[src/rtl/mem_arbiter.sv]
// mem_arbiter: round-robin arbiter sharing one memory port between I-cache and D-cache,
// one transaction in flight, with a watchdog that aborts hung memory transactions.
module mem_arbiter #(
  parameter int ADDR_W      = 32,
  parameter int LINE_W      = 128,
  parameter int TIMEOUT_CYC = 255
) (
  input  logic              clk,
  input  logic              reset_n,
  input  logic              ireq_valid,
  input  logic [ADDR_W-1:0] ireq_addr,
  output logic              ireq_ready,
  output logic              irsp_valid,
  output logic [LINE_W-1:0] irsp_data,
  input  logic              dreq_valid,
  input  logic              dreq_write,
  input  logic [ADDR_W-1:0] dreq_addr,
  input  logic [LINE_W-1:0] dreq_wdata,
  output logic              dreq_ready,
  output logic              drsp_valid,
  output logic [LINE_W-1:0] drsp_data,
  output logic              mem_req,
  output logic              mem_we,
  output logic [ADDR_W-1:0] mem_addr,
  output logic [LINE_W-1:0] mem_wdata,
  input  logic              mem_ack,
  input  logic [LINE_W-1:0] mem_rdata,
  output logic              busy,
  output logic              timeout_err
);
  typedef enum logic {IDLE, BUSY} state_t;
  state_t      state_q;
  logic        last_d_q;
  logic        own_d_q;
  logic [15:0] cnt_q;
  logic        grant_d;
  // D wins when alone, or on a tie when I was served last
  assign grant_d = dreq_valid && (!ireq_valid || !last_d_q);
  always_ff @(posedge clk or negedge reset_n) begin
    if (!reset_n) begin
      state_q     <= IDLE;
      last_d_q    <= 1'b1;
      own_d_q     <= 1'b0;
      cnt_q       <= '0;
      ireq_ready  <= 1'b0;
      irsp_valid  <= 1'b0;
      irsp_data   <= '0;
      dreq_ready  <= 1'b0;
      drsp_valid  <= 1'b0;
      drsp_data   <= '0;
      mem_req     <= 1'b0;
      mem_we      <= 1'b0;
      mem_addr    <= '0;
      mem_wdata   <= '0;
      busy        <= 1'b0;
      timeout_err <= 1'b0;
    end else begin
      ireq_ready  <= 1'b0;
      dreq_ready  <= 1'b0;
      irsp_valid  <= 1'b0;
      drsp_valid  <= 1'b0;
      timeout_err <= 1'b0;
      if (state_q == IDLE) begin
        if (ireq_valid || dreq_valid) begin
          state_q    <= BUSY;
          busy       <= 1'b1;
          mem_req    <= 1'b1;
          own_d_q    <= grant_d;
          last_d_q   <= grant_d;
          cnt_q      <= '0;
          mem_we     <= grant_d && dreq_write;
          mem_addr   <= grant_d ? dreq_addr : ireq_addr;
          mem_wdata  <= grant_d ? dreq_wdata : mem_wdata;
          ireq_ready <= !grant_d;
          dreq_ready <= grant_d;
        end
      end else if (mem_ack || cnt_q == 16'(TIMEOUT_CYC - 1)) begin
        // ack has priority over the watchdog on the same edge
        state_q     <= IDLE;
        busy        <= 1'b0;
        mem_req     <= 1'b0;
        timeout_err <= !mem_ack;
        if (own_d_q) begin
          drsp_valid <= 1'b1;
          drsp_data  <= (mem_ack && !mem_we) ? mem_rdata : '0;
        end else begin
          irsp_valid <= 1'b1;
          irsp_data  <= mem_ack ? mem_rdata : '0;
        end
      end else if (cnt_q != '1) begin
        cnt_q <= cnt_q + 16'd1;
      end
    end
  end
endmodule

[config.mk]
export PLATFORM = asap7
export DESIGN_NAME = mem_arbiter
export DESIGN_NICKNAME = d
export VERILOG_FILES = /design/src/rtl/mem_arbiter.sv
export SDC_FILE = /design/constraint.sdc
export NUM_CORES = 1
export LEC_CHECK = 0
export BUFFER_PORTS_ARGS = -buffer_cell BUFx4_ASAP7_75t_R
export CORE_MARGIN = 1.2
export CORE_UTILIZATION = 51
export CORNER = BC
export CTS_BUF_LIST = BUFx16f_ASAP7_75t_R
export DETAILED_ROUTE_END_ITERATION = 7
export HOLD_SLACK_MARGIN = 12.0
export PLACE_DENSITY = 0.91
export SLEW_MARGIN = 10
export SYNTH_ARGS = -nofsm -noshare
export SYNTH_HDL_FRONTEND = slang
export SYNTH_SLANG_ARGS = --single-unit
[constraint.sdc]
# times in ps, capacitances in fF
create_clock -name clk -period 300 [get_ports clk]
set_input_delay 15 -clock clk [delete_from_list [all_inputs] [get_ports clk]]
set_output_delay 15 -clock clk [all_outputs]
set_load 10 [all_outputs]
======== Word level (Yosys, flattened, before mapping) ========
Cells that the tools add are included.
storage, ports and cells
  register bits after elaboration ......... 442
  input bits .............................. 326
  output and inout bits ................... 424
  logic and storage cells ................. 66
operators by class
  $add $sub $neg .......................... 1
  equal/unequal tests ..................... 5
  muxes and demuxes ....................... 25
  bitwise operators ....................... 2
  reduce and logical (&&, ||, !) cells .... 18
operators with widths
  kind                                                    count
  two-way mux 128 bit                                     2
  two-way mux 16 bit                                      4
  two-way mux 32 bit                                      1
  two-way mux 1 bit                                       18
  adder 16 x 1 -> 16 bit (second input constant)          1
  equality test 16 x 8 -> 1 bit (second input constant)   1
  inequality test 16 bit (second input constant)          1
  AND reduction 3 bit                                     4
  zero test 1 bit                                         5
  inequality test 2 x 1 -> 1 bit (second input constant)  2
  AND reduction 2 bit                                     2
  logical AND 1 bit                                       3
  logical OR 1 bit                                        3
  inequality test 2 bit (second input constant)           1
  inverter 1 bit                                          2
  nonzero test 2 bit                                      1

======== Longest topological paths before layout ========
Gate-level depths: netlist of run 1.
  word-level depth ........................ 6
  gate-level depth with buffers ........... 8
  depth with buffers taken out ............ 5

======== Worst setup path after synthesis of run 1 ========
Ideal clock, no wire load.
  path type ............................... register -> register
  start point ............................. register cnt_q[5]
  end point ............................... register cnt_q[14]
  setup time .............................. 15.8 ps
  arrival ................................. 204.2 ps
  required time ........................... 284.2 ps
  setup slack ............................. 80.0 ps
  stages on the path, launching flop included .. 7
  path buffers ............................ 1
  clock period less this slack ............ 220.0 ps
  cells stage by stage .................... DFFASRHQNx1 > OR4x1 > OR4x1 > OR3x1 > BUFx6f > AO21x1 > OAI22x1
between the ends
  word-level cells in the longest chain between the ends .. 4
  elaborated cells on any way between the ends .. 10
  classes of those cells .................. add/sub: 1; eq/ne: 4; mux: 3; reduce/logical: 2
RTL lines
  element                                                                         line    text
  start: declaration                                                              35      logic [15:0] cnt_q;
  start signal: assignment                                                        91      cnt_q <= cnt_q + 16'd1;
  adder 16 x 1 -> 16 bit / equality test 16 x 8 -> 1 bit (equally long branches)  91, 77
  two-way mux 16 bit / logical OR 1 bit (equally long branches)                   90, 77
  two-way mux 16 bit / inequality test 2 bit (equally long branches)              -
  two-way mux 16 bit / AND reduction 3 bit (equally long branches)                -
Parallel ways exist; a longest one is shown, timed or not. The select of a mux whose other input is x is not followed.
A chain may end at the register's enable or synchronous reset.

======== Worst setup path after layout of run 1 ========
  start point ............................. register cnt_q[12]
  end point ............................... register irsp_data[85]
between the ends
  word-level cells in the longest chain between the ends .. 3
RTL lines
  element                        line  text
  equality test 16 x 8 -> 1 bit  77    end else if (mem_ack || cnt_q == 16'(TIMEOUT_CYC - 1)) begin
  logical OR 1 bit               77
  AND reduction 3 bit (no line)  -
  end signal: assignment         88    irsp_data <= mem_ack ? mem_rdata : '0;
  end: declaration               14    output logic [LINE_W-1:0] irsp_data,
Every way passes these cells.

==> run_results.csv, run 1 <==
group,metric,value,unit
global_route,grt_pass1_wl,16.5,mm
synthesis,synth_area_leader_cell,"DFFASRHQNx1",
setup_path,start_kind,"flip-flop",
clock_network,cts_tree,"built",
placement,post-place-ws,41.2,ps
setup_path,timing.rr.end,"irsp_data[85]",
clock_network,cts_sinks,442,
synthesis,synth_cell_types,28,
synthesis,yosys.area_share.simple,0.0620,
synthesis,yosys-top-cells-area,"DFFASRHQNx1 63%, AO22x1 13%, INVx1 7.3%",
hold_path,hold_depth,3,
route,routedWlPerCell,3.75,um
synthesis,ys.flop_type,"DFFASRHQNx1",
setup_path,cp.arrival,363,ps
timing,report.final.hold_viol_count,1,
die,dieHeight,25.2,um
hold_path,min_to,"mem_addr[10]",
power,power,15.3,mW
synthesis,synth_adder_area_share,0,
synthesis,synth-async-reset-ratio,1.00,
timing,fin_hold_ws,-13.0,ps
job,drv_cap,0,
synthesis,synth_common_cells,"445 x INVx1, 442 x DFFASRHQNx1, 257 x AO22x1",
route,drt_iter0_markers,1305,
synthesis,syn_inst,1629,
hold_path,min_path_type,"primary input to flip-flop",
global_route,gr-total-overflow,0,
synthesis,synth_area,266,um^2
cells_and_area,fin_nets,4404,
timing,rsz0062_at_grt,"false",
run_status,violations,"hold timing, setup timing",
clock_network,insertion_delay,64,ps
timing,fin_crit_sh,1.02,
route,wirelength,16.0,mm
power,p_per_area,32800,nW/um^2
timing,report.final.slew_viol_count,0,
route,dr_wl_m4,3.51,mm
timing,skew,8.22,ps
timing,max-slew-margin-rel,0.373,
cells_and_area,multiInputGateArea,71.4,um^2
placement,dp_cells,2918,
die,pin_count,750,
clock_network,clockRootBuffer,"BUFx16f",
synthesis,yosysWarnings,1,
route,dr.pass1.iters,5,
cells_and_area,drive_gt1_frac,0.533,
synthesis,synth_top_area_share,0.629,
synthesis,avgSynthCellArea,0.163,um^2
setup_path,worst-path-max-fanout,24,
timing,worst_slack,-6.32,ps
route,routedLengthm2,3.06,mm
placement,hpwl,6.69,mm
placement,finalWeightedCongestion,0.633,
route,route.m3.wl,7.42,mm
synthesis,yosysMostFrequentCell,"INVx1",
die,die-area,637,um^2
clock_network,cts_buffers,22,
die,fp.coreArea,517,um^2
placement,port_buffers,749,
setup_path,rrSetupSlack,-6,ps
clock_network,cts_max_level,1,
route,route.detailed.drc,0,
die,start_util,0.515,
global_route,grt_usage,0.214,
cells_and_area,antenna_cells,0,
timing,finalSetupViolCount,3,
setup_path,r2r_cells,7,
setup_path,critPathKind,"flip-flop to flip-flop",
synthesis,ys_seq_elements,442,
timing,min_period,306,ps
route,vias,34200,
die,die_w,25.2,um
setup_path,r2r-start,"cnt_q[12]",
clock_network,cts_buffer_depth,3,
synthesis,ys_seq_area_frac,0.629,
clock_network,path_clk_slew,16,ps
synthesis,synth_comb_area_leader,"compound AO/OA/AOI/OAI gates",
route,avgViaCountPerCell,8.03,
setup_path,cp.required,356,ps
cells_and_area,ff_latch_area,168,um^2
timing,max_freq,3260,MHz
synthesis,synth_xor_xnor_area_share,0.00120,
power,ir_drop,0.0111,V
global_route,grt_pass1_vias,24200,
run_status,outcome,"finished with violations",
global_route,grt_max_degree,76,
setup_path,worstSetupEndpointType,"flip-flop",
synthesis,synth-compound-area-share,0.205,
timing,worstMarginPinSlew,201,ps
route,final_antenna_net_count,0,
cells_and_area,area.growth.synth_to_final,75.4,%
power,leakage,213,nW
hold_path,hold_start,"ireq_addr[10]",
cells_and_area,fin_cells,4261,
cells_and_area,fillers,1027,
die,num_rows,84,
## worst max-delay path, stage by stage, from the launching register on
cell,delay (ps)
DFFASRHQNx1,60
AND4x1,31
AND5x2,34
AOI21x1,13
OR3x2,46
BUFx3,41
AO22x1,27
BUFx2,15
## per-stage QoR
| stage | hold slack [ps] | utilization | TNS, ps | area (um^2) |
|---|---|---|---|---|
| after floorplan | -10.8 | - | 0 | 286 |
| after global placement | 20.8 | 0.703 | 0 | 363 |
| after detailed placement | 21.6 | 0.703 | 0 | 363 |
| after CTS | -32.2 | 0.803 | 0 | 415 |
| after global routing | -12.1 | 0.903 | 0 | 467 |
| final | -13.0 | 0.903 | -13.5 | 467 |
## where the power goes
part / switching, mW / internal, mW / leakage (nW)
Sequential: 0.686 / 3.50 / 49.9
Clock: 0.847 / 0.724 / 8.17
Combinational: 6.05 / 3.50 / 155
Total: 7.59 / 7.72 / 213
## cells in the final DEF (no fill, tap or decap), drive strengths merged
cell type / instances
TIEHI: 442
NOR2: 139
XNOR2: 2
OR5: 2
AOI21: 4
AND5: 5
AND4: 4
OAI22: 3
OR3: 8
AO22: 257
OA211: 4
BUF: 2111
AO222: 32
OA21: 1
NAND2: 4
INV: 461
AND2: 7
OR4: 5
AND3: 3
DFFASRHQN: 442
AO221: 6
AO32: 4
OR2: 6
OAI21: 2
AO21: 139
## kinds of logic (layout without fill, tap and decap cells)
kind of cell / count (synthesis) / in the layout
other: 1 / 442
xor gates and xnor gates: 2 / 2
AOI/OAI and AO/OA: 452 / 452
DFF: 442 / 442
and+or+nand+nor: 183 / 183
buffers and inverters: 549 / 2572
## area by class of cell
| cell class | instances | area share |
|---|---|---|
| timing repair buffer | 2088 | 0.376 |
| sequential | 442 | 0.359 |
| multi-input combinational | 637 | 0.153 |
| inverter | 445 | 0.0417 |
| tie | 442 | 0.0414 |
| clock buffer | 23 | 0.0158 |
| tap | 168 | 0.0105 |
| clock inverter | 16 | 0.00228 |
## flip-flops by register name (all words and copies together) (netlist names)
name and cells:
mem_wdata 128, irsp_data 128, ireq_ready 1, own_d_q 1, drsp_data 128, busy 1, mem_we 1, timeout_err 1
mem_addr 32, drsp_valid 1, dreq_ready 1, last_d_q 1, state_q 1, cnt_q 16, irsp_valid 1
## repair_timing
action / CTS / global route
hold buffers: 592 / 712
endpoints found under the setup margin: 0 / 0
setup buffers: 0 / 0
endpoints found under the hold margin: 587 / 338
## layer usage
layer,vias to the layer above,share of wire,global-route usage
M7,-,0.0044,0.00149
M6,20,0.0034,0.00214
M2,16400,0.19,0.387
M4,1434,0.22,0.124
M5,88,0.12,0.0999
M3,6569,0.46,0.446
M1,9688,-,-
## worst max path at each step
stage	from	endpoint	slack (ps)
global placement	cnt_q[4]	cnt_q[9]	47
global route	cnt_q[12]	irsp_data[79]	3
detailed placement	cnt_q[4]	cnt_q[5]	41
finish	cnt_q[12]	irsp_data[85]	-6
floorplan	cnt_q[5]	cnt_q[14]	80
CTS	cnt_q[12]	irsp_data[79]	26
No activity file was read; power rests on OpenSTA's default activity.
==> inputs of run 2 (changes only) <==
--- a/config.mk
+++ b/config.mk
@@ -13,6 +13,7 @@
 export DETAILED_ROUTE_END_ITERATION = 7
 export HOLD_SLACK_MARGIN = 12.0
 export PLACE_DENSITY = 0.91
+export SETUP_SLACK_MARGIN = 10.0
 export SLEW_MARGIN = 10
 export SYNTH_ARGS = -nofsm -noshare
 export SYNTH_HDL_FRONTEND = slang
==> constraint.sdc (replaced) <==
# times in ps, capacitances in fF
create_clock -name clk -period 300 [get_ports clk]
set_input_delay 15 -clock clk [delete_from_list [all_inputs] [get_ports clk]]
set_output_delay 15 -clock clk [all_outputs]
set_load 1 [all_outputs]
==> run_results.csv, run 2 (synthesized netlist as in run 1, its figures left out) <==
group,metric,value,unit
run_status,outcome,"finished with violations",
run_status,violations,"setup timing",
timing,max-slew-margin-rel,0.330,
hold_path,hold_depth,5,
global_route,grt_max_degree,76,
global_route,grt_usage,0.214,
cells_and_area,finalInstanceArea,467,um^2
setup_path,cp.arrival,360,ps
route,route.detailed.drc,0,
clock_network,cts_sinks,442,
hold_path,min_path_type,"primary input to flip-flop",
setup_path,cp.required,356,ps
timing,worstMarginPinSlew,214,ps
timing,finalSetupViolCount,1,
power,intPower,7.64,mW
cells_and_area,top_regs,"drsp_data (128), irsp_data (128), mem_wdata (128)",
route,routedWlPerCell,3.73,um
route,drt_iter0_markers,1224,
setup_path,path_delay_family,"simple AND/OR/NAND/NOR gates",
hold_path,hold_start,"dreq_wdata[84]",
timing,max_freq,3290,MHz
setup_path,crit_cells,7,
power,leakage,213,nW
clock_network,cts_buffer_depth,3,
placement,placed_area,363,um^2
setup_path,crit_path_max_incr_delay,59,ps
power,pwr-share-clk,0.132,
route,vias,34100,
global_route,gr-total-overflow,0,
timing,report.final.slew_viol_count,0,
global_route,grt_pass1_wl,16.5,mm
die,dieHeight,25.2,um
setup_path,worst-path-max-fanout,24,
clock_network,cts_max_level,1,
die,start_util,0.515,
global_route,grt_pass1_vias,24200,
placement,port_buffers,749,
die,pin_count,750,
timing,fin_crit_sh,1.01,
power,ir_drop,0.00907,V
cells_and_area,mostFrequentLayoutCell,"BUFx2",
timing,rsz0062_at_grt,"false",
route,wirelength,15.9,mm
cells_and_area,final_cell_mix,"1302 x BUFx2, 748 x BUFx4, 448 x INVx1",
setup_path,r2r-start,"cnt_q[12]",
setup_path,crit_path_top_delay_cell,"DFFASRHQNx1",
clock_network,insertion_delay,67,ps
setup_path,path_cells,"AND4x1 > AND5x2 > AOI21x1 > OR3x2 > BUFx3 > AO22x1 > BUFx2",
setup_path,start_kind,"flip-flop",
setup_path,critPathKind,"flip-flop to flip-flop",
placement,finalWeightedCongestion,0.633,
cells_and_area,area.growth.synth_to_final,75.3,%
setup_path,rrSetupSlack,-4,ps
timing,min_period,304,ps
clock_network,clockRootBuffer,"BUFx16f",
die,num_rows,84,
cells_and_area,fin_nets,4403,
route,avgViaCountPerCell,8.01,
power,power,12.0,mW
die,die-area,637,um^2
power,p_per_area,25600,nW/um^2
cells_and_area,drive_gt1_frac,0.533,
job,drv_cap,0,
clock_network,cts_buffers,22,
timing,skew,12.0,ps
die,fp.coreArea,517,um^2
setup_path,timing.rr.end,"irsp_data[119]",
power,share_comb_of_total_power,0.518,
die,die_w,25.2,um
setup_path,crit_buf_inv,2,
placement,hpwl,6.69,mm
hold_path,min_to,"mem_wdata[84]",
power,p_seq_frac,0.350,
route,final_antenna_net_count,0,
clock_network,path_clk_slew,19,ps
cells_and_area,antenna_cells,0,
clock_network,post-cts-setup-buffer-count,0,
timing,worst_slack,-3.92,ps
route,dr.pass1.iters,4,
timing,report.final.hold_viol_count,0,
power,switching_share,0.361,
power,p_switching,4.32,mW
setup_path,r2r_cells,7,
clock_network,ctsHoldBuffers,592,
setup_path,worstSetupEndpointType,"flip-flop",
clock_network,cts_tree,"built",
==> run 2: worst max path at each step <==
| stage | startpoint | endpoint | slack [ps] |
|---|---|---|---|
| after floorplan | cnt_q[5] | cnt_q[14] | 80 |
| after global placement | cnt_q[4] | cnt_q[9] | 47 |
| after CTS | cnt_q[12] | irsp_data[79] | 26 |
| final | cnt_q[12] | irsp_data[119] | -4 |
| after global routing | cnt_q[12] | irsp_data[119] | 2 |
| after detailed placement | cnt_q[4] | cnt_q[5] | 41 |
==> run 2: area by class of cell <==
| cell class | instances | area (um^2) |
|---|---|---|
| Fill cell | 1069 | 50.1 |
| Clock buffer | 23 | 7.38 |
| Timing Repair Buffer | 2087 | 176 |
| Sequential cell | 442 | 168 |
| Tie cell | 442 | 19.3 |
| Clock inverter | 16 | 1.06 |
| Multi-Input combinational cell | 637 | 71.4 |
| Inverter | 445 | 19.5 |
| Tap cell | 168 | 4.90 |
==> run 2: worst register-to-register path, stage by stage (launching register included) <==
cell and delay [ps]:
DFFASRHQNx1 59, AND4x1 30, AND5x2 34, AOI21x1 14, OR3x2 51, BUFx3 52
AO22x1 36, BUFx2 17
==> run 2: through the flow <==
| step | setup WS (ps) | instances | hold WS [ps] | utilization | TNS, ps |
|---|---|---|---|---|---|
| 6_report | -3.92 | 4260 | 7.17 | 0.903 | -3.92 |
| 5_1_grt | 2.17 | 4260 | 7.29 | 0.903 | 0 |
| 4_1_cts | 26.1 | 3549 | -32.2 | 0.803 | 0 |
| 3_5_place_dp | 41.2 | 2918 | 21.6 | 0.703 | 0 |
| 3_3_place_gp | 47.1 | 2918 | 20.8 | 0.703 | 0 |
| 2_1_floorplan | 80.0 | 2070 | -10.8 | - | 0 |
==> run 2: per-layer routing <==
layer | track usage | wire length (um) | vias to the layer above
M7 | 0.00149 | 24 | -
M6 | 0.00214 | 81 | 12
M5 | 0.0999 | 1900 | 96
M1 | - | - | 9686
M4 | 0.124 | 3520 | 1456
M2 | 0.387 | 3040 | 16400
M3 | 0.446 | 7340 | 6483
==> run 2: power groups by stage <==
| stage | clock, mW | sequential, mW | combinational (mW) |
|---|---|---|---|
| floorplan | 0 | 3.95 | 2.12 |
| global placement | 0 | 3.99 | 4.39 |
| detailed placement | 0 | 4.02 | 4.46 |
| CTS | 1.49 | 3.98 | 5.04 |
| global route | 1.59 | 4.18 | 6.22 |
| finish | 1.58 | 4.18 | 6.20 |
==> inputs of run 3 (changes only) <==
==> constraint.sdc (replaced) <==
# times in ps, capacitances in fF
create_clock -name clk -period 280 [get_ports clk]
set_input_delay 14 -clock clk [delete_from_list [all_inputs] [get_ports clk]]
set_output_delay 14 -clock clk [all_outputs]
set_load 1 [all_outputs]
==> run_results.csv, run 3 (synthesized netlist as in run 1, its figures left out) <==
group,metric,value,unit
placement,finalWeightedCongestion,0.634,
clock_network,insertion_delay,66,ps
power,p_per_area,27400,nW/um^2
placement,hpwl,6.83,mm
run_status,violations,"hold timing",
cells_and_area,fin_nets,4417,
route,avgViaCountPerCell,7.93,
route,dr_wl_m4,3.53,mm
clock_network,cts_resized,0,
timing,rsz0062_at_grt,"false",
setup_path,path_cells,"AND2x2 > AND5x1 > AOI21x1 > OR3x2 > BUFx3 > AO22x1 > BUFx2",
timing,finalSetupViolCount,0,
cells_and_area,fillers,1052,
cells_and_area,final_cell_mix,"1307 x BUFx2, 748 x BUFx4, 445 x INVx1",
setup_path,cp.arrival,328,ps
die,die-area,637,um^2
placement,placed_area,364,um^2
power,leakage,214,nW
cells_and_area,finalInstanceArea,469,um^2
placement,port_buffers,749,
setup_path,crit_path_max_incr_delay,55,ps
clock_network,cts_buffers,23,
route,vias,33900,
route,final_antenna_net_count,0,
route,route.m3.wl,7.24,mm
die,start_util,0.515,
die,die_w,25.2,um
power,ir_drop,0.00960,V
route,drt_iter0_markers,1157,
timing,max_freq,3710,MHz
timing,fin_setup_tns,0,ps
setup_path,cp.required,338,ps
cells_and_area,area.growth.synth_to_final,76.0,%
setup_path,critPathKind,"flip-flop to flip-flop",
cells_and_area,top_regs,"drsp_data (128), irsp_data (128), mem_wdata (128)",
timing,skew,10.2,ps
cells_and_area,antenna_cells,0,
clock_network,cts_buffer_depth,3,
clock_network,cts_tree,"built",
setup_path,crit_path_top_delay_cell,"DFFASRHQNx1",
global_route,grt_max_degree,71,
run_status,outcome,"finished with violations",
cells_and_area,mostFrequentLayoutCell,"BUFx2",
clock_network,cts_sinks,442,
hold_path,min_path_type,"primary input to flip-flop",
setup_path,path_delay_family,"simple AND/OR/NAND/NOR gates",
global_route,grt_pass1_wl,16.2,mm
global_route,gr-total-overflow,0,
global_route,grt_pass1_vias,23900,
cells_and_area,drive_gt1_frac,0.535,
route,routedLengthm2,3.10,mm
die,fp.coreArea,517,um^2
timing,worstMarginPinSlew,311,ps
route,dr.pass1.iters,5,
clock_network,path_clk_slew,22,ps
die,num_rows,84,
route,routedWlPerCell,3.69,um
timing,report.final.hold_viol_count,6,
route,wirelength,15.8,mm
timing,fin_hold_ws,-16.2,ps
clock_network,clockRootBuffer,"BUFx16f",
setup_path,crit_buf_inv,2,
timing,report.final.slew_viol_count,0,
timing,max-slew-margin-rel,0.0291,
die,dieHeight,25.2,um
route,route.detailed.drc,0,
job,drv_cap,0,
global_route,grt_usage,0.210,
timing,min_period,270,ps
setup_path,start_kind,"flip-flop",
timing,fin_crit_sh,0.964,
clock_network,cts_max_level,1,
setup_path,worstSetupEndpointType,"flip-flop",
die,pin_count,750,
setup_path,worst-path-max-fanout,32,
run 3: cell count changes in the layout (fill, tap and decap cells not counted), sizes merged:
cell,before,now
BUF,2110,2123
CKINVDC,0,2
run 3: per-layer routing:
layer / global-route usage / share of wire / vias to the layer above
M7: 0 / 0.0017 / -
M6: 0 / 0.0041 / 12
M5: 0.101 / 0.11 / 73
M4: 0.119 / 0.22 / 1421
M3: 0.432 / 0.46 / 6387
M2: 0.387 / 0.20 / 16300
M1: - / - / 9715
run 3: worst paths after layout:
path                       slack [ps]  depth (start not counted)       endpoint     startpoint
min                               -16                          3   mem_addr[25]  ireq_addr[25]
min in group asynchronous          12                          5  drsp_data[37]        reset_n
max                                10                          7  irsp_data[48]       cnt_q[9]
min reg2reg                        44                          1           busy           busy
max reg2reg                        10                          7  irsp_data[48]       cnt_q[9]
max in group asynchronous         153                          5   drsp_data[5]        reset_n
run 3: area by class of cell:
class	instances	area [um^2]	share of cell area
Tie cell	442	19.3	0.0413
Timing Repair Buffer	2100	177	0.377
Clock inverter	18	1.90	0.00404
Multi-Input combinational cell	637	71.4	0.152
Tap cell	168	4.90	0.0105
Sequential cell	442	168	0.358
Inverter	445	19.5	0.0415
Clock buffer	23	7.38	0.0157
run 3: timing repair:
item,4_1_cts,5_1_grt
setup buffers,0,0
endpoints found under the hold margin,543,395
setup endpoints to repair,0,0
hold buffers,594,713
run 3: stage by stage:
stage | worst slack [ps] | total power, mW | utilization | std cells
global placement | 46.9 | 8.99 | 0.704 | 2927
detailed placement | 43.0 | 9.10 | 0.704 | 2927
finish | 10.2 | 12.8 | 0.907 | 4275
global route | 12.8 | 12.9 | 0.907 | 4275
floorplan | 60.0 | 6.51 | - | 2070
CTS | 25.0 | 11.4 | 0.806 | 3562
run 3: worst min-delay path, stage by stage:
cell and delay [ps]:
BUFx4 16, AO222x2 19, BUFx2 13
run 3: where the power goes:
group / leakage, nW / internal (mW) / total [mW] / switching [mW]
Clock: 8.60 / 0.791 / 1.73 / 0.943
Combinational: 156 / 3.67 / 6.64 / 2.97
Sequential: 49.9 / 3.75 / 4.47 / 0.724
